This run uses the ASAP7 PDK with modified .lib files. The gates' delay, capacitance and power values were changed, so the results differ from those of the original ASAP7. The other PDK files (.lef, .gds, wire RC) are unchanged.

`config.mk`:
```
export PLATFORM = asap7
export DESIGN_NAME = key_clk_cond
export DESIGN_NICKNAME = d
export VERILOG_FILES = /design/src/rtl/key_clk_cond.sv
export SDC_FILE = /design/constraint.sdc
export NUM_CORES = 1
export LEC_CHECK = 0
export BC_NLDM_LIB_FILES = /design/modified/asap7sc7p5t_AO_RVT_FF_nldm_211120.lib /design/modified/asap7sc7p5t_INVBUF_RVT_FF_nldm_220122.lib /design/modified/asap7sc7p5t_OA_RVT_FF_nldm_211120.lib /design/modified/asap7sc7p5t_SIMPLE_RVT_FF_nldm_211120.lib /design/modified/asap7sc7p5t_SEQ_RVT_FF_nldm_220123.lib
export BUFFER_PORTS_ARGS = -buffer_cell BUFx2_ASAP7_75t_R
export CORE_ASPECT_RATIO = 1.1
export CORE_UTILIZATION = 35
export CORNER = BC
export CTS_CLUSTER_SIZE = 12
export DETAILED_ROUTE_END_ITERATION = 10
export HOLD_SLACK_MARGIN = 10.0
export MAX_ROUTING_LAYER = M5
export SLEW_MARGIN = 20
export SYNTH_ARGS = -nofsm -noshare
export SYNTH_HDL_FRONTEND = slang
export SYNTH_SLANG_ARGS = --single-unit
```
`constraint.sdc`:
```
# times in ps, capacitances in fF
create_clock -name clk100khz -period 268 [get_ports clk100khz]
set_input_delay 0 -clock clk100khz [delete_from_list [all_inputs] [get_ports clk100khz]]
set_output_delay 0 -clock clk100khz [all_outputs]
set_load 1 [all_outputs]
```
`src/rtl/key_clk_cond.sv`:
```
// Key conditioning front end: 2-FF synchronisers, per-key debounce, count-key strobe,
// direction toggle flag and two 50%-duty clock dividers, all on clk100khz.
module key_clk_cond #(
  parameter int DB_TICKS = 2000,
  parameter int DIV_10HZ = 10000,
  parameter int DIV_1HZ  = 100000
) (
  input  logic clk100khz,
  input  logic rst,
  input  logic key_cnt_n,
  input  logic key_dir_n,
  output logic clk10hz,
  output logic clk1hz,
  output logic key_db_n,
  output logic key_pulse,
  output logic flag
);

  localparam int DB_W = (DB_TICKS > 1) ? $clog2(DB_TICKS) : 1;

  genvar gi;

  // Index 0 is the count key, index 1 the direction key.
  logic [1:0] raw_keys;
  logic [1:0] st_vec;
  logic [1:0] fall_vec;
  logic [1:0] div_vec;

  assign raw_keys = {key_dir_n, key_cnt_n};

  generate
    for (gi = 0; gi < 2; gi++) begin : g_key
      logic            s1_q;
      logic            s2_q;
      logic            st_q;
      logic            st_d;
      logic [DB_W-1:0] dc_q;
      logic [DB_W-1:0] dc_d;

      // Any sample agreeing with the stable level restarts the count.
      always_comb begin
        dc_d = '0;
        st_d = st_q;
        if (s2_q != st_q) begin
          if (dc_q == DB_W'(DB_TICKS - 1)) begin
            st_d = s2_q;
          end else begin
            dc_d = dc_q + DB_W'(1);
          end
        end
      end

      always_ff @(posedge clk100khz or negedge rst) begin
        if (!rst) begin
          s1_q <= 1'b1;
          s2_q <= 1'b1;
          st_q <= 1'b1;
          dc_q <= '0;
        end else begin
          s1_q <= raw_keys[gi];
          s2_q <= s1_q;
          st_q <= st_d;
          dc_q <= dc_d;
        end
      end

      assign st_vec[gi]   = st_q;
      assign fall_vec[gi] = st_q & ~st_d;
    end

    for (gi = 0; gi < 2; gi++) begin : g_div
      localparam int DIV = (gi == 0) ? DIV_10HZ : DIV_1HZ;
      localparam int CW  = $clog2(DIV);

      logic [CW-1:0] cnt_q;
      logic [CW-1:0] cnt_d;
      logic          out_q;
      logic          out_d;

      // Toggling at the half-period and wrap points gives an exact 50% duty cycle.
      always_comb begin
        cnt_d = (cnt_q == CW'(DIV - 1)) ? '0 : cnt_q + CW'(1);
        out_d = out_q ^ ((cnt_q == CW'(DIV / 2 - 1)) || (cnt_q == CW'(DIV - 1)));
      end

      always_ff @(posedge clk100khz or negedge rst) begin
        if (!rst) begin
          cnt_q <= '0;
          out_q <= 1'b0;
        end else begin
          cnt_q <= cnt_d;
          out_q <= out_d;
        end
      end

      assign div_vec[gi] = out_q;
    end
  endgenerate

  logic key_pulse_q;
  logic key_pulse_d;
  logic flag_q;
  logic flag_d;

  // Only the press (1->0 acceptance) matters; releases are ignored.
  always_comb begin
    key_pulse_d = fall_vec[0];
    flag_d      = flag_q ^ fall_vec[1];
  end

  always_ff @(posedge clk100khz or negedge rst) begin
    if (!rst) begin
      key_pulse_q <= 1'b0;
      flag_q      <= 1'b1;
    end else begin
      key_pulse_q <= key_pulse_d;
      flag_q      <= flag_d;
    end
  end

  assign clk10hz   = div_vec[0];
  assign clk1hz    = div_vec[1];
  assign key_db_n  = st_vec[0];
  assign key_pulse = key_pulse_q;
  assign flag      = flag_q;

endmodule

```
`asap7_excerpts/config.mk`:
```
# Excerpt of asap7/config.mk
# The design's config.mk overrides what is set with ?=.
export DONT_USE_CELLS          = *x1p*_ASAP7* *xp*_ASAP7*
export DONT_USE_CELLS          += SDF* ICG*
export PLACE_DENSITY ?= 0.60
export MIN_ROUTING_LAYER       ?= M2
export MIN_CLK_ROUTING_LAYER   ?= M4
export MAX_ROUTING_LAYER       ?= M7
```
`asap7_excerpts/tech.lef`:
```
# Excerpt of asap7/lef/asap7_tech_1x_201209.lef
LAYER M1
  TYPE ROUTING ;
  DIRECTION VERTICAL ;
  PITCH 0.036 ;
  WIDTH 0.018 ;
END M1
LAYER M2
  TYPE ROUTING ;
  DIRECTION HORIZONTAL ;
  WIDTH 0.018 ;
  PITCH 0.045 0.036 ;
END M2
LAYER M3
  TYPE ROUTING ;
  DIRECTION VERTICAL ;
  PITCH 0.036 ;
  WIDTH 0.018 ;
END M3
LAYER M4
  TYPE ROUTING ;
  DIRECTION HORIZONTAL ;
  PITCH 0.048 ;
  WIDTH 0.024 ;
END M4
LAYER M5
  TYPE ROUTING ;
  DIRECTION VERTICAL ;
  PITCH 0.048 ;
  WIDTH 0.024 ;
END M5
LAYER M6
  TYPE ROUTING ;
  DIRECTION HORIZONTAL ;
  PITCH 0.064 ;
  WIDTH 0.032 ;
END M6
LAYER M7
  TYPE ROUTING ;
  DIRECTION VERTICAL ;
  PITCH 0.064 ;
  WIDTH 0.032 ;
  TYPE ROUTING ;
  DIRECTION VERTICAL ;
END M7
# Excerpt of asap7/lef/asap7sc7p5t_28_R_1x_220121a.lef
SITE asap7sc7p5t
  CLASS CORE ;
  SIZE 0.054 BY 0.270 ;
END asap7sc7p5t
```
`asap7_excerpts/setRC.tcl`:
```
# Excerpt of asap7/setRC.tcl
# kohm/um and fF/um, for estimates until the routed wires are extracted.
set_layer_rc -layer M2 -resistance 4.62311E-02 -capacitance 1.84542E-01
set_layer_rc -layer M3 -resistance 3.63251E-02 -capacitance 1.53955E-01
set_layer_rc -layer M4 -resistance 2.03083E-02 -capacitance 1.89434E-01
set_layer_rc -layer M5 -resistance 1.93005E-02 -capacitance 1.71593E-01
set_layer_rc -layer M6 -resistance 1.18619E-02 -capacitance 1.76146E-01
set_layer_rc -layer M7 -resistance 1.25311E-02 -capacitance 1.47030E-01
set_wire_rc -signal -resistance 3.23151E-02 -capacitance 1.73323E-01
set_wire_rc -clock -resistance 5.13971E-02 -capacitance 1.44549E-01
```
`asap7_excerpts/modified/cells.lib`:
```
/* Modified .lib (not the original ASAP7 values) */
/* An excerpt, not the whole library; the values are the modified ones that the flow read. It holds,
   for a selection of cell families, the type with the most total area after synthesis of run 1.
   Some cells of the worst setup path after layout of run 1 are included. Delay tables are given for
   some arcs of that path, cut to the rows and columns near its slews and loads. The other tables
   are samples, cut to their first index points. All files have the units and conditions of the
   first. Other cells, attributes and tables are omitted. */
/* /design/modified/asap7sc7p5t_AO_RVT_FF_nldm_211120.lib (modified) */
library (asap7sc7p5t_AO_RVT_FF_nldm_211120) {
  delay_model : table_lookup;
  capacitive_load_unit (1,ff);
  leakage_power_unit : "1pW";
  time_unit : "1ps";
  voltage_unit : "1V";
  input_threshold_pct_fall : 50;
  input_threshold_pct_rise : 50;
  nom_voltage : 0.77;
  output_threshold_pct_fall : 50;
  output_threshold_pct_rise : 50;
  slew_lower_threshold_pct_fall : 10;
  slew_lower_threshold_pct_rise : 10;
  slew_upper_threshold_pct_fall : 90;
  slew_upper_threshold_pct_rise : 90;
  lu_table_template (delay_template_7x7_x1) {
    variable_1 : input_net_transition;
    variable_2 : total_output_net_capacitance;
  }
  cell (AO21x1_ASAP7_75t_R) {
    area : 0.08748;
    leakage_power () {
      value : 95.1375;
    }
    pin (Y) {
      direction : output;
      function : "(A1 * A2) + (B)";
      timing () {
        related_pin : "A1";
        timing_sense : positive_unate;
        timing_type : combinational;
        cell_rise (delay_template_7x7_x1) {
          index_1 ("5, 10, 20");
          index_2 ("0.72, 1.44");
          values ( \
            "10.7058, 12.6808", \
            "11.4681, 13.4463", \
            "12.7302, 14.7446" \
          );
        }
      }
    }
    pin (A1) {
      direction : input;
      capacitance : 0.74401;
    }
    pin (A2) {
      direction : input;
      capacitance : 0.761008;
    }
    pin (B) {
      direction : input;
      capacitance : 0.761356;
    }
  }
}
/* /design/modified/asap7sc7p5t_INVBUF_RVT_FF_nldm_220122.lib (modified) */
library (asap7sc7p5t_INVBUF_RVT_FF_nldm_211120) {
  lu_table_template (delay_template_7x7_x1) {
    variable_1 : input_net_transition;
    variable_2 : total_output_net_capacitance;
  }
  cell (BUFx3_ASAP7_75t_R) {
    area : 0.08748;
    leakage_power () {
      value : 96.5441;
    }
    pin (Y) {
      direction : output;
      function : "A";
      timing () {
        related_pin : "A";
        timing_sense : positive_unate;
        timing_type : combinational;
        cell_rise (delay_template_7x7_x1) {
          index_1 ("5, 10");
          index_2 ("1.44, 2.88");
          values ( \
            "11.0191, 12.6072", \
            "12.4714, 14.0387" \
          );
        }
      }
    }
    pin (A) {
      direction : input;
      capacitance : 0.81141;
    }
  }
  cell (INVx1_ASAP7_75t_R) {
    area : 0.04374;
    leakage_power () {
      value : 24.7883;
    }
    pin (Y) {
      direction : output;
      function : "!A";
      timing () {
        related_pin : "A";
        timing_sense : negative_unate;
        timing_type : combinational;
        cell_rise (delay_template_7x7_x1) {
          index_1 ("5, 10");
          index_2 ("0.72, 1.44, 2.88");
          values ( \
            "4.16993, 5.75549, 8.86027", \
            "5.35659, 7.10565, 10.1964" \
          );
        }
      }
    }
    pin (A) {
      direction : input;
      capacitance : 0.786273;
    }
  }
}
/* /design/modified/asap7sc7p5t_OA_RVT_FF_nldm_211120.lib (modified) */
library (asap7sc7p5t_OA_RVT_FF_nldm_211120) {
  lu_table_template (delay_template_7x7_x1) {
    variable_1 : input_net_transition;
    variable_2 : total_output_net_capacitance;
  }
  cell (OAI21x1_ASAP7_75t_R) {
    area : 0.11664;
    leakage_power () {
      value : 111.721;
    }
    pin (Y) {
      direction : output;
      function : "(!A1 * !A2) + (!B)";
      timing () {
        related_pin : "A1";
        timing_sense : negative_unate;
        timing_type : combinational;
        cell_rise (delay_template_7x7_x1) {
          index_1 ("5, 10");
          index_2 ("0.72, 1.44");
          values ( \
            "5.03191, 6.29643", \
            "6.02548, 7.27016" \
          );
        }
      }
    }
    pin (A1) {
      direction : input;
      capacitance : 1.40031;
    }
    pin (A2) {
      direction : input;
      capacitance : 1.21918;
    }
    pin (B) {
      direction : input;
      capacitance : 1.55815;
    }
  }
}
/* /design/modified/asap7sc7p5t_SIMPLE_RVT_FF_nldm_211120.lib (modified) */
library (asap7sc7p5t_SIMPLE_RVT_FF_nldm_250407) {
  lu_table_template (delay_template_7x7) {
    variable_1 : input_net_transition;
    variable_2 : total_output_net_capacitance;
  }
  power_lut_template (power_template_7x7) {
    variable_1 : input_transition_time;
    variable_2 : total_output_net_capacitance;
  }
  cell (AND2x4_ASAP7_75t_R) {
    area : 0.1458;
    pin (Y) {
      direction : output;
      function : "(A * B)";
      timing () {
        related_pin : "B";
        timing_sense : positive_unate;
        timing_type : combinational;
        cell_rise (delay_template_7x7) {
          index_1 ("5, 10, 20");
          index_2 ("2.88, 5.76, 11.52");
          values ( \
            "10.9584, 12.9053, 16.2715", \
            "12.0949, 14.0388, 17.4049", \
            "14.1059, 16.0612, 19.4263" \
          );
        }
      }
    }
    pin (A) {
      direction : input;
      capacitance : 1.28625;
    }
    pin (B) {
      direction : input;
      capacitance : 1.23952;
    }
  }
  cell (AND3x1_ASAP7_75t_R) {
    area : 0.08748;
    cell_leakage_power : 47.7169;
    leakage_power () {
      value : 47.7169;
    }
    pin (Y) {
      direction : output;
      function : "(A * B * C)";
      internal_power () {
        related_pin : "C";
        rise_power (power_template_7x7) {
          index_1 ("5, 10, 20");
          index_2 ("0.72, 1.44");
          values ( \
            "0.271594, 0.278969", \
            "0.263585, 0.270881", \
            "0.256155, 0.260928" \
          );
        }
      }
    }
    pin (A) {
      direction : input;
      capacitance : 0.744787;
    }
    pin (B) {
      direction : input;
      capacitance : 0.69819;
    }
    pin (C) {
      direction : input;
      capacitance : 0.735775;
    }
  }
  cell (NAND2x1_ASAP7_75t_R) {
    area : 0.08748;
    cell_leakage_power : 57.688;
    leakage_power () {
      value : 57.688;
    }
    pin (Y) {
      direction : output;
      function : "(!A) + (!B)";
      timing () {
        related_pin : "A";
        timing_sense : negative_unate;
        timing_type : combinational;
        cell_rise (delay_template_7x7) {
          index_1 ("5, 10, 20");
          index_2 ("0.72, 1.44, 2.88");
          values ( \
            "6.4366, 8.09848, 11.3289", \
            "7.797, 9.46881, 12.7212", \
            "10.2043, 12.1934, 15.5741" \
          );
        }
      }
    }
    pin (A) {
      direction : input;
      capacitance : 1.4782;
    }
    pin (B) {
      direction : input;
      capacitance : 1.48035;
    }
  }
  cell (NOR2x1_ASAP7_75t_R) {
    area : 0.08748;
    cell_leakage_power : 42.6618;
    leakage_power () {
      value : 42.6618;
    }
    pin (Y) {
      direction : output;
      function : "(!A * !B)";
      timing () {
        related_pin : "A";
        timing_sense : negative_unate;
        timing_type : combinational;
        cell_rise (delay_template_7x7) {
          index_1 ("5, 10");
          index_2 ("0.72, 1.44");
          values ( \
            "3.63815, 4.65107", \
            "4.29164, 5.33689" \
          );
        }
      }
    }
    pin (A) {
      direction : input;
      capacitance : 1.41627;
    }
    pin (B) {
      direction : input;
      capacitance : 1.43545;
    }
  }
  cell (OR3x1_ASAP7_75t_R) {
    area : 0.08748;
    cell_leakage_power : 72.0786;
    leakage_power () {
      value : 72.0786;
    }
    pin (Y) {
      direction : output;
      function : "(A) + (B) + (C)";
    }
    pin (A) {
      direction : input;
      capacitance : 0.751749;
    }
    pin (B) {
      direction : input;
      capacitance : 0.705165;
    }
    pin (C) {
      direction : input;
      capacitance : 0.743208;
    }
  }
  cell (OR5x1_ASAP7_75t_R) {
    area : 0.11664;
    pin (Y) {
      direction : output;
      function : "(A) + (B) + (C) + (D) + (E)";
      timing () {
        related_pin : "E";
        timing_sense : positive_unate;
        timing_type : combinational;
        cell_fall (delay_template_7x7) {
          index_1 ("10, 20, 40");
          index_2 ("5.76, 11.52");
          values ( \
            "41.3012, 53.6765", \
            "42.5083, 54.8841", \
            "44.549, 56.9314" \
          );
        }
      }
    }
    pin (A) {
      direction : input;
      capacitance : 0.652441;
    }
    pin (B) {
      direction : input;
      capacitance : 0.60085;
    }
    pin (C) {
      direction : input;
      capacitance : 0.598545;
    }
    pin (D) {
      direction : input;
      capacitance : 0.599012;
    }
    pin (E) {
      direction : input;
      capacitance : 0.645896;
    }
  }
  cell (TIEHIx1_ASAP7_75t_R) {
    area : 0.04374;
    cell_leakage_power : 1.01187;
    leakage_power () {
      value : 1.01187;
    }
    pin (H) {
      direction : output;
      function : "1";
    }
  }
  cell (XOR2x2_ASAP7_75t_R) {
    area : 0.16038;
    cell_leakage_power : 141.948;
    leakage_power () {
      value : 141.948;
    }
    pin (Y) {
      direction : output;
      function : "(A * !B) + (!A * B)";
      timing () {
        related_pin : "B";
        timing_sense : non_unate;
        timing_type : combinational;
        cell_rise (delay_template_7x7) {
          index_1 ("10, 20, 40");
          index_2 ("1.44, 2.88");
          values ( \
            "24.3764, 26.8971", \
            "27.2182, 29.7367", \
            "31.4699, 33.9771" \
          );
        }
      }
      internal_power () {
        related_pin : "B";
        rise_power (power_template_7x7) {
          index_1 ("5, 10");
          index_2 ("1.44, 2.88");
          values ( \
            "0.748239, 0.756054", \
            "0.741154, 0.750548" \
          );
        }
      }
    }
    pin (A) {
      direction : input;
      capacitance : 1.47382;
    }
    pin (B) {
      direction : input;
      capacitance : 1.60098;
    }
  }
}
/* /design/modified/asap7sc7p5t_SEQ_RVT_FF_nldm_220123.lib (modified) */
library (asap7sc7p5t_SEQ_RVT_FF_nldm_220123) {
  lu_table_template (delay_template_7x7) {
    variable_1 : input_net_transition;
    variable_2 : total_output_net_capacitance;
  }
  power_lut_template (passive_power_template_7x1) {
    variable_1 : input_transition_time;
  }
  cell (DFFASRHQNx1_ASAP7_75t_R) {
    area : 0.37908;
    leakage_power () {
      value : 221.178;
    }
    pin (QN) {
      direction : output;
      function : "IQN";
      timing () {
        related_pin : "CLK";
        timing_sense : non_unate;
        timing_type : rising_edge;
        cell_fall (delay_template_7x7) {
          index_1 ("10, 20");
          index_2 ("2.88, 5.76");
          values ( \
            "35.255, 42.2852", \
            "37.3023, 44.3329" \
          );
        }
      }
    }
    pin (CLK) {
      direction : input;
      capacitance : 0.523278;
      internal_power () {
        when : "(!D * !RESETN * !SETN * !QN)";
        rise_power (passive_power_template_7x1) {
          index_1 ("5, 10, 20");
          values ( \
            "0.20739, 0.204389, 0.201483" \
          );
        }
      }
    }
    pin (D) {
      direction : input;
      capacitance : 0.648366;
    }
    pin (RESETN) {
      direction : input;
      capacitance : 0.835025;
    }
    pin (SETN) {
      direction : input;
      capacitance : 1.21104;
    }
    ff (IQN,IQNN) {
      clear : "!SETN";
      clocked_on : "CLK";
      next_state : "!D";
      preset : "!RESETN";
    }
  }
}
```
(results with the modified .lib)
; Word level (Yosys, flattened, before mapping)
; Cells that the tools add are included.
[classes]
bitwise_logic = 7
n_mux = 10
add_sub_neg = 4
n_reduce_logical = 2
n_eq_ne = 8
[ops]
columns = op, n
row1 = 11-bit two-way mux, 4
row2 = 11-bit by 1-bit adder with 11-bit output (second input constant), 2
row3 = 11-bit equality test (second input constant), 2
row4 = 17-bit by 1-bit adder with 17-bit output (second input constant), 1
row5 = 17-bit by 16-bit equality test with 1-bit output (second input constant), 1
row6 = 17-bit equality test (second input constant), 1
row7 = 17-bit two-way mux, 1
row8 = 14-bit by 1-bit adder with 14-bit output (second input constant), 1
row9 = 14-bit by 13-bit equality test with 1-bit output (second input constant), 1
row10 = 14-bit equality test (second input constant), 1
row11 = 14-bit two-way mux, 1
row12 = 1-bit two-way mux, 4
row13 = 1-bit bitwise XOR, 3
row14 = 1-bit bitwise AND, 2
row15 = 1-bit logical OR, 2
row16 = 1-bit inequality test, 2
row17 = 1-bit inverter, 2
[totals]
output_inout_bits = 5
input_bits = 4
regBits = 63
wordCells = 45

; Depth between registers and ports, before layout
; Gate-level depths: netlist of run 1.
[logic_depth]
ltp_word = 6
depth_mapped = 6
depth_no_buf = 5

; Least setup slack after synthesis of run 1
; No wires, ideal clock.
[synth_timing]
path_kind = reg2reg
from = register g_div[0].cnt_q[0]
to = register g_div[0].cnt_q[13]
arrival_time_ps = 181.2
setup_slack_ps = 76.2
n_path_buf = 1
stages_incl_launch_ff = 7
required_time_ps = 257.4
setup_ps = 10.6
synth_period_minus_slack_ps = 191.8
path_cell_list = DFFASRHQNx1 -> OR4x1 -> OR5x1 -> BUFx3 -> OR5x1 -> XOR2x2 -> AND2x4
[synth_via]
elab_chain_cells = 2
word_cells_on_any_way = 3
cone_classes = 1 x add/sub / 1 x eq/ne / 1 x mux
[synth_rtl]
columns = element, line
row1 = "start, declared", 75  ; logic [CW-1:0] cnt_q;
row2 = "start signal, assigned", 91  ; cnt_q <= cnt_d;
row3 = 14-bit by 1-bit adder with 14-bit output / 14-bit equality test (equally long branches), 82  ; cnt_d = (cnt_q == CW'(DIV - 1)) ? '0 : cnt_q + CW'(1);
row4 = 14-bit two-way mux *, 82
row5 = net g_div[0].cnt_d[13], 76  ; logic [CW-1:0] cnt_d;
; Mark *: on every way through the listed nets, which the timed path passes. The rest lies on a longest branch.

; Worst setup path in the final report of run 1
; Ends and elaborated chain as after synthesis.

; The excerpt's cells in the synthesized netlist of run 1
[synth_cells_by_type]
columns = lib_cell, n, area_um2
row1 = DFFASRHQNx1, 63, 23.882
row2 = XOR2x2, 20, 3.208
row3 = AND3x1, 24, 2.100
row4 = NAND2x1, 21, 1.837
row5 = OR3x1, 20, 1.750
row6 = OAI21x1, 12, 1.400
row7 = INVx1, 23, 1.006
row8 = OR5x1, 6, 0.700
row9 = AO21x1, 2, 0.175
row10 = BUFx3, 2, 0.175
row11 = AND2x4, 1, 0.146
row12 = NOR2x1, 1, 0.087
row13 = TIEHIx1, 1, 0.044
row14 = other types (10), 56, 5.788
row15 = all cells, 252, 42.297

; Slew, load and delay along the final worst setup path of run 1
; Loads are pin plus wire capacitance. Wire resistance can move a delay away from a plain table lookup.
[layout_path_start]
path_kind = reg2reg
launch_clk_at_ps = 43.7
[layout_path_arcs]
columns = lib_cell, arc, edges, input_wire_delay_ps, input_slew_ps, fanout, load_fF, arc_delay_ps, out_arrival_ps
row1 = DFFASRHQNx1, CLK->QN, rise->fall, 0.0, 15.0, 5, 5.63, 42.6, 86.3
row2 = OR4x1, D->Y, fall->fall, 0.8, 30.2, 4, 3.99, 33.2, 120.3
row3 = OR5x1, E->Y, fall->fall, 0.3, 23.0, 6, 6.19, 43.5, 164.1
row4 = OR5x1, D->Y, fall->fall, 0.5, 33.8, 1, 1.69, 33.2, 197.8
row5 = XOR2x2, B->Y, fall->rise, 0.1, 14.3, 1, 1.28, 25.3, 223.2
row6 = AND2x4, B->Y, rise->rise, 0.1, 8.2, 1, 0.70, 10.2, 233.5
[layout_capture]
arrival_time_ps = 233.6
required_time_ps = 302.1
setup_slack_ps = 68.5

(results with the modified .lib)
==> results of run 1 <==
cells in the final DEF, fill, tap and decap left out:
master       instances
DFFASRHQNx1         63
TIEHIx1             63
BUFx2               25
AND3x1              24
INVx1               23
NAND2x1             21
OR3x1               20
XOR2x2              20
AND2x2              17
OR4x1               14
OAI21x1             12
OR2x2               11
BUFx4                9
OR5x1                6
XNOR2x2              6
BUFx8                4
XNOR2x1              2
AO21x1               2
OA21x2               2
INVx3                2
BUFx3                2
AND4x1               1
OR3x2                1
NOR2x1               1
OA211x2              1
AND2x4               1
path summary, 6_finish.rpt:
check                                       start            endpoint  slack [ps]  cells after the start
worst max-delay path            g_div[0].cnt_q[0]  g_div[0].cnt_q[13]          68                      5
worst min-delay path                    key_cnt_n       g_key[0].s1_q          14                      6
worst max register to register  g_div[0].cnt_q[0]  g_div[0].cnt_q[13]          68                      5
worst min register to register      g_key[1].s1_q       g_key[1].s2_q          23                      1
max in group asynchronous                     rst   g_div[0].cnt_q[6]         202                      6
min in group asynchronous                     rst  g_div[1].cnt_q[10]          20                      6
report_power, final:
part           internal (mW)  switching (mW)  total (mW)
clock network          0.145           0.133       0.277
logic                0.00959          0.0223      0.0319
registers              0.135         0.00565       0.140
total                  0.289           0.161       0.450
cell families (layout without fill, tap and decap cells):
group                  after synthesis  after routing  synth area share (%)
AND/OR/NAND/NOR                    117            117                  25.3
XOR/XNOR                            28             28                  10.7
flip-flops                          63             63                  56.5
buffers and inverters               26             65                  2.96
AO/OA/AOI/OAI                       17             17                  4.48
other                                1             63                 0.103
per-layer routing:
metal,vias up,track usage [%]
M7,-,-
M6,0,-
M5,0,1.80
M4,11,1.67
M3,63,8.99
M2,1477,11.9
M1,968,-
timing repair:
| item | in CTS | in global routing |
|---|---|---|
| hold buffers | 16 | 0 |
| endpoints found under the hold margin | 40 | 0 |
| setup endpoints to repair | 0 | 0 |
registers in the layout (all words and copies together), names as in the netlist:
signal and cells:
flag 1, key_db_n 1, key_pulse 1, g_key.dc_q 22, clk10hz 1, g_div.cnt_q 31
g_key.st_q 1, g_key.s1_q 2, clk1hz 1, g_key.s2_q 2
cell usage after synthesis:
library cell	count	share of area, %
AND4x1	1	0.24
OR5x1	6	1.7
AND2x2	17	3.5
XOR2x2	20	7.6
OR4x1	14	3.4
OR2x2	11	2.3
OAI21x1	12	3.3
XNOR2x2	6	2.3
XNOR2x1	2	0.83
OR3x2	1	0.24
NAND2x1	21	4.3
OR3x1	20	4.1
OA211x2	1	0.28
AND3x1	24	5.0
TIEHIx1	1	0.10
NOR2x1	1	0.21
INVx1	23	2.4
AND2x4	1	0.34
DFFASRHQNx1	63	56
BUFx3	2	0.41
BUFx2	1	0.17
OA21x2	2	0.48
AO21x1	2	0.41
worst max-delay path: cells and delay by family, from the launching register on:
kind / cells / cell delay (ps)
AND/OR/NAND/NOR: 4 / 120
flip-flops: 1 / 43
XOR/XNOR: 1 / 25
final cells by class:
cell class	instances	area (µm²)
clock buffers	14	1.69
clock inverters	2	0.146
fillers	579	67.2
inverters	23	1.01
multi-input cells	162	17.1
flip-flops and latches	63	23.9
well taps	84	2.45
tie cells	63	2.76
repair buffers	26	1.92
==> results.txt, run 1 <==
Flops & latches, synth: 63
Final std cells w/o fill: 437
Vias in the first global route: 2,354
Hold Vio Cnt, Final: 0
Cell chain of the critical path: OR4x1 -> OR5x1 -> OR5x1 -> XOR2x2 -> AND2x4
WP data required: 302 ps
Crit share post-route: 74.5%
Die area: 169 µm²
Arr. time, crit path: 234 ps
Initial Utilization: 35.8%
Max cap viols: 0
Total number of vias: 2,519
Min-Delay Path Class: input pin to flip-flop
Post-synthesis cell count: 252
Max VDD drop: 3470 µV
Status: finished clean
Total power: 450 µW
HPWL Detailed: 411 µm
RSZ-0062 raised after global routing: false
Post-CTS Setup Inserts: 0
Sink Count: 63
Worst Tran Pin Value: 103 ps
Clock Tree Root: BUFx4
Worst-path clk slew: 15 ps
WHS: 14.1 ps
Area delta synth->final: 20.5%
IO buf count: 8
Total negative slack: 0 ps
Row count: 42
First-pass GRT wire length: 1050 µm
Crit path largest cell delay: 44 ps
Via density: 5.76
N_diodes: 0
Initial DRC count: 47
Depth of the CTS H-tree: 3
Core area: 118 µm²
Distinct cells, synth: 23
M3 WL post-DR: 301 µm
Die Y: 13.5 µm
Mapped cell area: 42.3 µm²
DRT Pass-1 Iters: 4
Wire length on M4: 32 µm
Worst setup SP type: flip-flop
Final WS setup: 68.5 ps
Share of layout cells above drive strength 1: 28.6%
CTS tree: built
Wire length per cell: 1.42 µm
Num CTS Buffers: 9
Post-CTS resize count: 0
Final instance area: 51.0 µm²
Final Setup Violations: 0
Routability cong.: 0.550
Fin crit period: 200 ps
Largest net degree at the start of global routing: 32
Area after DPL: 48.0 µm²
YS warnings: 1
Post-Route WL: 620 µm
Setup CP Type: flip-flop to flip-flop
Wl on M2: 273 µm
Max_slew headroom: 67.7%
Cell Pwr Density: 8820 mW/mm²
Register area share after synthesis: 56.5%
IO Pins: 9
Post-Place Cells: 405
Max Used Layer: M5
Post-Syn Area per Cell: 0.168 µm²
Slew Limit Fails: 0
Skew final: 2.45 ps
Bufs on Longest Clock Path: 2
Nets: 352
Setup WS pre-CTS: 71.8 ps
Final core occ: 43.1%
Fmax: 5010 MHz
Total GRT Usage: 6.41%
Most used cell, CP: OR5x1
CP Capture Type: flip-flop
Clock Latency Late Sink: 44 ps
Critical path peak fanout: 6
DRC viols: 0
Die width: 12.5 µm
Slowest cell on crit path: OR5x1
DRT antenna net count: 0
Total gr overflow: 0
Pleak: 22.0 nW
(Power assumes the default switching activity.)
==> run 2, diff against run 1 <==
clock period = 190 ps   (was 268 ps; I/O delays follow)
(results with the modified .lib)
==> run 2 against run 1 <==
Combinational power grew 49%. Sequential share of layout area shrank 0.74 points. Power grew 40%. Core utilization grew 0.69 points. Register-to-register slack lost 57 ps. Non-clock buffer count grew 9. Die area is the same. Critical path type unchanged. Critical endpoint is now g_div[0].cnt_q[12]. Largest cell class unchanged.
==> results.txt, run 2 (synthesis gave the netlist of run 1 again) <==
Die Y: 13.5 µm
Die area: 169 µm²
Worst-path clk slew: 15 ps
Crit share post-route: 93.9%
IO buf count: 8
IO Pins: 9
Post-Place Cells: 415
WP data required: 223 ps
Wire length per cell: 1.34 µm
Slew Limit Fails: 0
Max VDD drop: 5420 µV
Post-Route WL: 596 µm
Initial DRC count: 79
Clock Tree Root: BUFx4
Slowest cell on crit path: DFFASRHQNx1
Depth of the CTS H-tree: 3
Total GRT Usage: 6.30%
Pleak: 23.0 nW
Core area: 118 µm²
Vias in the first global route: 2,420
CP Capture Type: flip-flop
Fin crit period: 178 ps
Final std cells w/o fill: 446
Num CTS Buffers: 9
Critical path peak fanout: 5
Setup CP Type: flip-flop to flip-flop
Arr. time, crit path: 212 ps
Largest net degree at the start of global routing: 48
Max cap viols: 0
DRT Pass-1 Iters: 4
CTS tree: built
Area delta synth->final: 22.4%
Status: finished clean
Total number of vias: 2,497
Total gr overflow: 0
Sequential Power Share: 31.2%
Buf/Inv on CP: 1
Die width: 12.5 µm
Min-Delay Path Class: input pin to flip-flop
N_diodes: 0
Via density: 5.60
Final Setup Violations: 0
RSZ-0062 raised after global routing: false
Max FFs per register: 31
Total negative slack: 0 ps
First-pass GRT wire length: 1040 µm
Switch Pwr: 226 µW
Share of layout cells above drive strength 1: 30.4%
Nets: 361
Post-CTS resize count: 0
Fmax: 5600 MHz
DRC viols: 0
DRT antenna net count: 0
Comb power frac: 7.5%
Biggest register: g_div.cnt_q
Initial Utilization: 35.8%
Worst Tran Pin Value: 78.4 ps
Max_slew headroom: 75.5%
Clock power share: 61.3%
Pint: 404 µW
Setup WS pre-CTS: 14.5 ps
Post-CTS Setup Inserts: 0
HPWL Detailed: 422 µm
Hold Vio Cnt, Final: 0
Hold_buf cts: 15
Top flop regs: g_div.cnt_q (31), g_key.dc_q (22)
Final WS setup: 11.6 ps
Skew final: 2.49 ps
Sw frac: 35.9%
Sink Count: 63
Clock Latency Late Sink: 44 ps
Leading cell types in the layout, fill and taps excluded: 63 x DFFASRHQNx1, 63 x TIEHIx1, 25 x BUFx2
Worst setup SP type: flip-flop
Cell chain of the critical path: OR4x1 -> OR5x1 -> BUFx3 -> OR3x1 -> OR2x2 -> XNOR2x1
Bufs on Longest Clock Path: 2
Row count: 42
Crit path largest cell delay: 37 ps
Routability cong.: 0.545
WHS: 13.8 ps
Cell Pwr Density: 12,200 mW/mm²
Top Family by Delay on Critical Path: simple AND/OR/NAND/NOR gates
[run 2: through the flow]
step	total power [mW]	util [%]	cell area [µm²]
detailed placement	0.242	41.4	48.9
global placement	0.242	41.4	48.9
CTS	0.638	43.8	51.8
floorplan	0.225	-	45.0
global route	0.658	43.8	51.8
finish	0.630	43.8	51.8
[run 2: layout make-up]
cell class	count	area, µm²
Sequential cell	63	23.9
Tap cell	84	2.45
Fill cell	598	66.4
Timing Repair Buffer	35	2.78
Multi-Input combinational cell	162	17.1
Inverter	23	1.01
Tie cell	63	2.76
Clock inverter	2	0.146
Clock buffer	14	1.65
[run 2: metal layers]
layer  track usage, %  wire length (µm)
M3               9.05               291
M5               1.87                15
M2               11.2               259
M7                  -                 0
M4               1.79                30
M6                  -                 0
[run 2: final timing paths]
path / slack [ps] / cells past startpoint / endpoint / start
min reg2reg: 24 / 1 / g_key[1].s2_q / g_key[1].s1_q
max in group asynchronous: 129 / 6 / g_key[0].s1_q / rst
max: 12 / 6 / g_div[0].cnt_q[12] / g_div[0].cnt_q[2]
min in group asynchronous: 19 / 6 / g_key[0].dc_q[2] / rst
max reg2reg: 12 / 6 / g_div[0].cnt_q[12] / g_div[0].cnt_q[2]
min: 14 / 6 / g_key[1].s1_q / key_dir_n
[run 2: worst register-to-register path, stage delays in order, from the launching register on]
cell,delay [ps]
DFFASRHQNx1,37
OR4x1,32
OR5x1,32
BUFx3,18
OR3x1,22
OR2x2,18
XNOR2x1,8
[run 2: power by group through the flow]
stage	registers, mW	logic, mW	clock network (mW)
2_1_floorplan	0.202	0.0232	0
3_3_place_gp	0.201	0.0406	0
3_5_place_dp	0.202	0.0409	0
4_1_cts	0.197	0.0475	0.394
5_1_grt	0.197	0.0511	0.410
6_report	0.196	0.0475	0.386
==> run 3, diff against run 2 <==
ABC_AREA = 1   (was default)
CORE_ASPECT_RATIO = 0.5   (was 1.1)
(results with the modified .lib)
==> run 3 against run 2 <==
Synthesized cell count rose by 47%. Largest power group unchanged. Area after synthesis grew 28%. Combinational power barely moved. Highest routed layer unchanged. Sequential cell count did not move. Final cell count rose by 20%. Largest cell class is now multi-input gates. Fmax increased by 41%.
==> results.txt, run 3 <==
Status: finished clean
Sequential Power Share: 34.4%
Largest area contributor in the netlist: DFFASRHQNx1
Total gr overflow: 0
Pint: 350 µW
Area delta synth->final: 13.8%
Via density: 5.81
DRT antenna net count: 0
Max VDD drop: 2650 µV
Clock power share: 57.4%
Num CTS Buffers: 9
Leading cell types in the layout, fill and taps excluded: 83 x NOR2x1, 63 x DFFASRHQNx1, 63 x TIEHIx1
Slew Limit Fails: 0
Die Y: 10.8 µm
Core area: 152 µm²
Sw frac: 38.7%
Fin crit period: 126 ps
Min-Delay Path Class: input pin to async pin
Worst-path clk slew: 16 ps
IO Pins: 9
IO buf count: 8
WP data required: 224 ps
Most common cell in the netlist: NOR2x1
Post-synthesis cell count: 371
Routability cong.: 0.568
Post-CTS resize count: 0
First-pass GRT wire length: 1320 µm
HPWL Detailed: 565 µm
Max_slew headroom: 82.3%
Register area share after synthesis: 44.0%
Max FFs per register: 31
Post-Syn Area per Cell: 0.146 µm²
Total GRT Usage: 6.41%
Final Setup Violations: 0
Biggest register: g_div.cnt_q
M3 WL post-DR: 367 µm
Initial Utilization: 35.8%
Worst Tran Pin Value: 56.5 ps
Reg2reg setup slack: 64 ps
Top FF cell, synth: DFFASRHQNx1
Register Area: 23.9 µm²
Die width: 19.6 µm
Comb power frac: 8.3%
Top flop regs: g_div.cnt_q (31), g_key.dc_q (22)
Flops & latches, synth: 63
Wire length on M4: 35 µm
Post-Route WL: 761 µm
DRT Pass-1 Iters: 2
Fmax: 7920 MHz
Post-CTS Setup Inserts: 0
Depth of the CTS H-tree: 3
Wire length per cell: 1.43 µm
Crit share post-route: 66.4%
Yosys top cell area share: 44.0%
Sink Count: 63
Total number of vias: 3,095
Vias in the first global route: 2,948
Share of layout cells above drive strength 1: 23.7%
Synth area leaders: DFFASRHQNx1 44%, NOR2x1 13%, NOR3x1 11%
Clock Tree Root: BUFx4
Hold_buf cts: 14
Pleak: 25.5 nW
Largest net degree at the start of global routing: 19
Total negative slack: 0 ps
Skew final: 2.91 ps
Wl on M2: 337 µm
Filler cells: 767
YS warnings: 1
N_diodes: 0
Clock Latency Late Sink: 45 ps
WHS: 9.88 ps
FFs w/ async S/R, synth: 100%
Max cap viols: 0
Critical path peak fanout: 5
Initial DRC count: 33
Hold Vio Cnt, Final: 0
Setup CP Type: flip-flop to flip-flop
Commonest cells in the netlist: 83 x NOR2x1, 63 x DFFASRHQNx1, 54 x INVx1
DRC viols: 0
Switch Pwr: 221 µW
Nets: 470
RSZ-0062 raised after global routing: false
Worst setup SP type: flip-flop
Bufs on Longest Clock Path: 2
Commonest non-fill, non-tap cell in the layout: NOR2x1
Arr. time, crit path: 160 ps
CP Capture Type: flip-flop
CTS tree: built
Cell Pwr Density: 9250 mW/mm²
Die area: 212 µm²
Multi-input logic area: 26.8 µm²
Mapped cell area: 54.2 µm²
Distinct cells, synth: 33
Row count: 32
[run 3: cell types whose count changed in the layout (fill, tap and decap cells not counted), moves of 13 or more]
cell	before	now
NOR2x1	1	83
NOR3x1	0	37
INVx1	23	54
OR3x1	20	0
OR4x1	14	1
XOR2x2	20	7
[run 3: cells by family after synthesis]
logic type	count (synthesis)	share of synthesized area, %
DFF	63	44.0
and+or+nand+nor	208	42.1
xor gates and xnor gates	12	3.58
buffers and inverters	68	6.40
other	1	0.0806
AOI/OAI and AO/OA	19	3.79
[run 3: stage by stage]
step                      instances  area, µm²  worst slack, ps  util, %  power [mW]
final                           533       61.7             63.8     40.7       0.571
after global routing            533       61.7             60.4     40.7       0.598
after CTS                       533       61.7             64.3     40.7       0.579
after detailed placement        505       59.3             67.4     39.1       0.242
after global placement          505       59.3             67.7     39.1       0.242
after floorplan                 433       56.9             72.7        -       0.226
[run 3: power groups by stage]
stage	Clock, mW	Combinational, mW	Sequential (mW)
CTS	0.335	0.0476	0.196
floorplan	0	0.0252	0.201
global route	0.350	0.0514	0.196
finish	0.328	0.0473	0.196
detailed placement	0	0.0413	0.201
global placement	0	0.0409	0.201
[run 3: cell type report]
class / count / share of cell area (%)
Multi-Input combinational cell: 239 / 43.5
Sequential cell: 63 / 38.7
Inverter: 65 / 5.01
Tie cell: 63 / 4.46
Timing Repair Buffer: 25 / 3.12
Tap cell: 64 / 3.02
Clock buffer: 13 / 2.13
Clock inverter: 1 / 0.118
[run 3: routing by layer]
layer  GRT usage (%)  up-vias  share of wire, %
M1                 -     1262                 -
M2              11.3     1756                44
M3              9.67       61                48
M4              1.69       16               4.6
M5              1.35        0               2.6
M6                 -        0                 0
M7                 -        -                 0
[run 3: worst max-delay path: stages (launching register included)]
cell and delay [ps]:
DFFASRHQNx1 49, NOR2x2 8, AND4x2 31, INVx5 9, NOR2x2 7, NOR2x2 5, NOR3x2 4
[run 3: final timing paths]
path | from | endpoint | cells after the start
setup / recovery | g_div[1].cnt_q[6] | g_div[1].cnt_q[16] | 6
hold / removal | rst | g_div[1].cnt_q[1] | 5
setup reg to reg | g_div[1].cnt_q[6] | g_div[1].cnt_q[16] | 6
hold reg to reg | g_key[1].s1_q | g_key[1].s2_q | 1
max in group asynchronous | rst | g_key[1].s1_q | 6
min in group clk100khz | key_dir_n | g_key[1].s1_q | 6
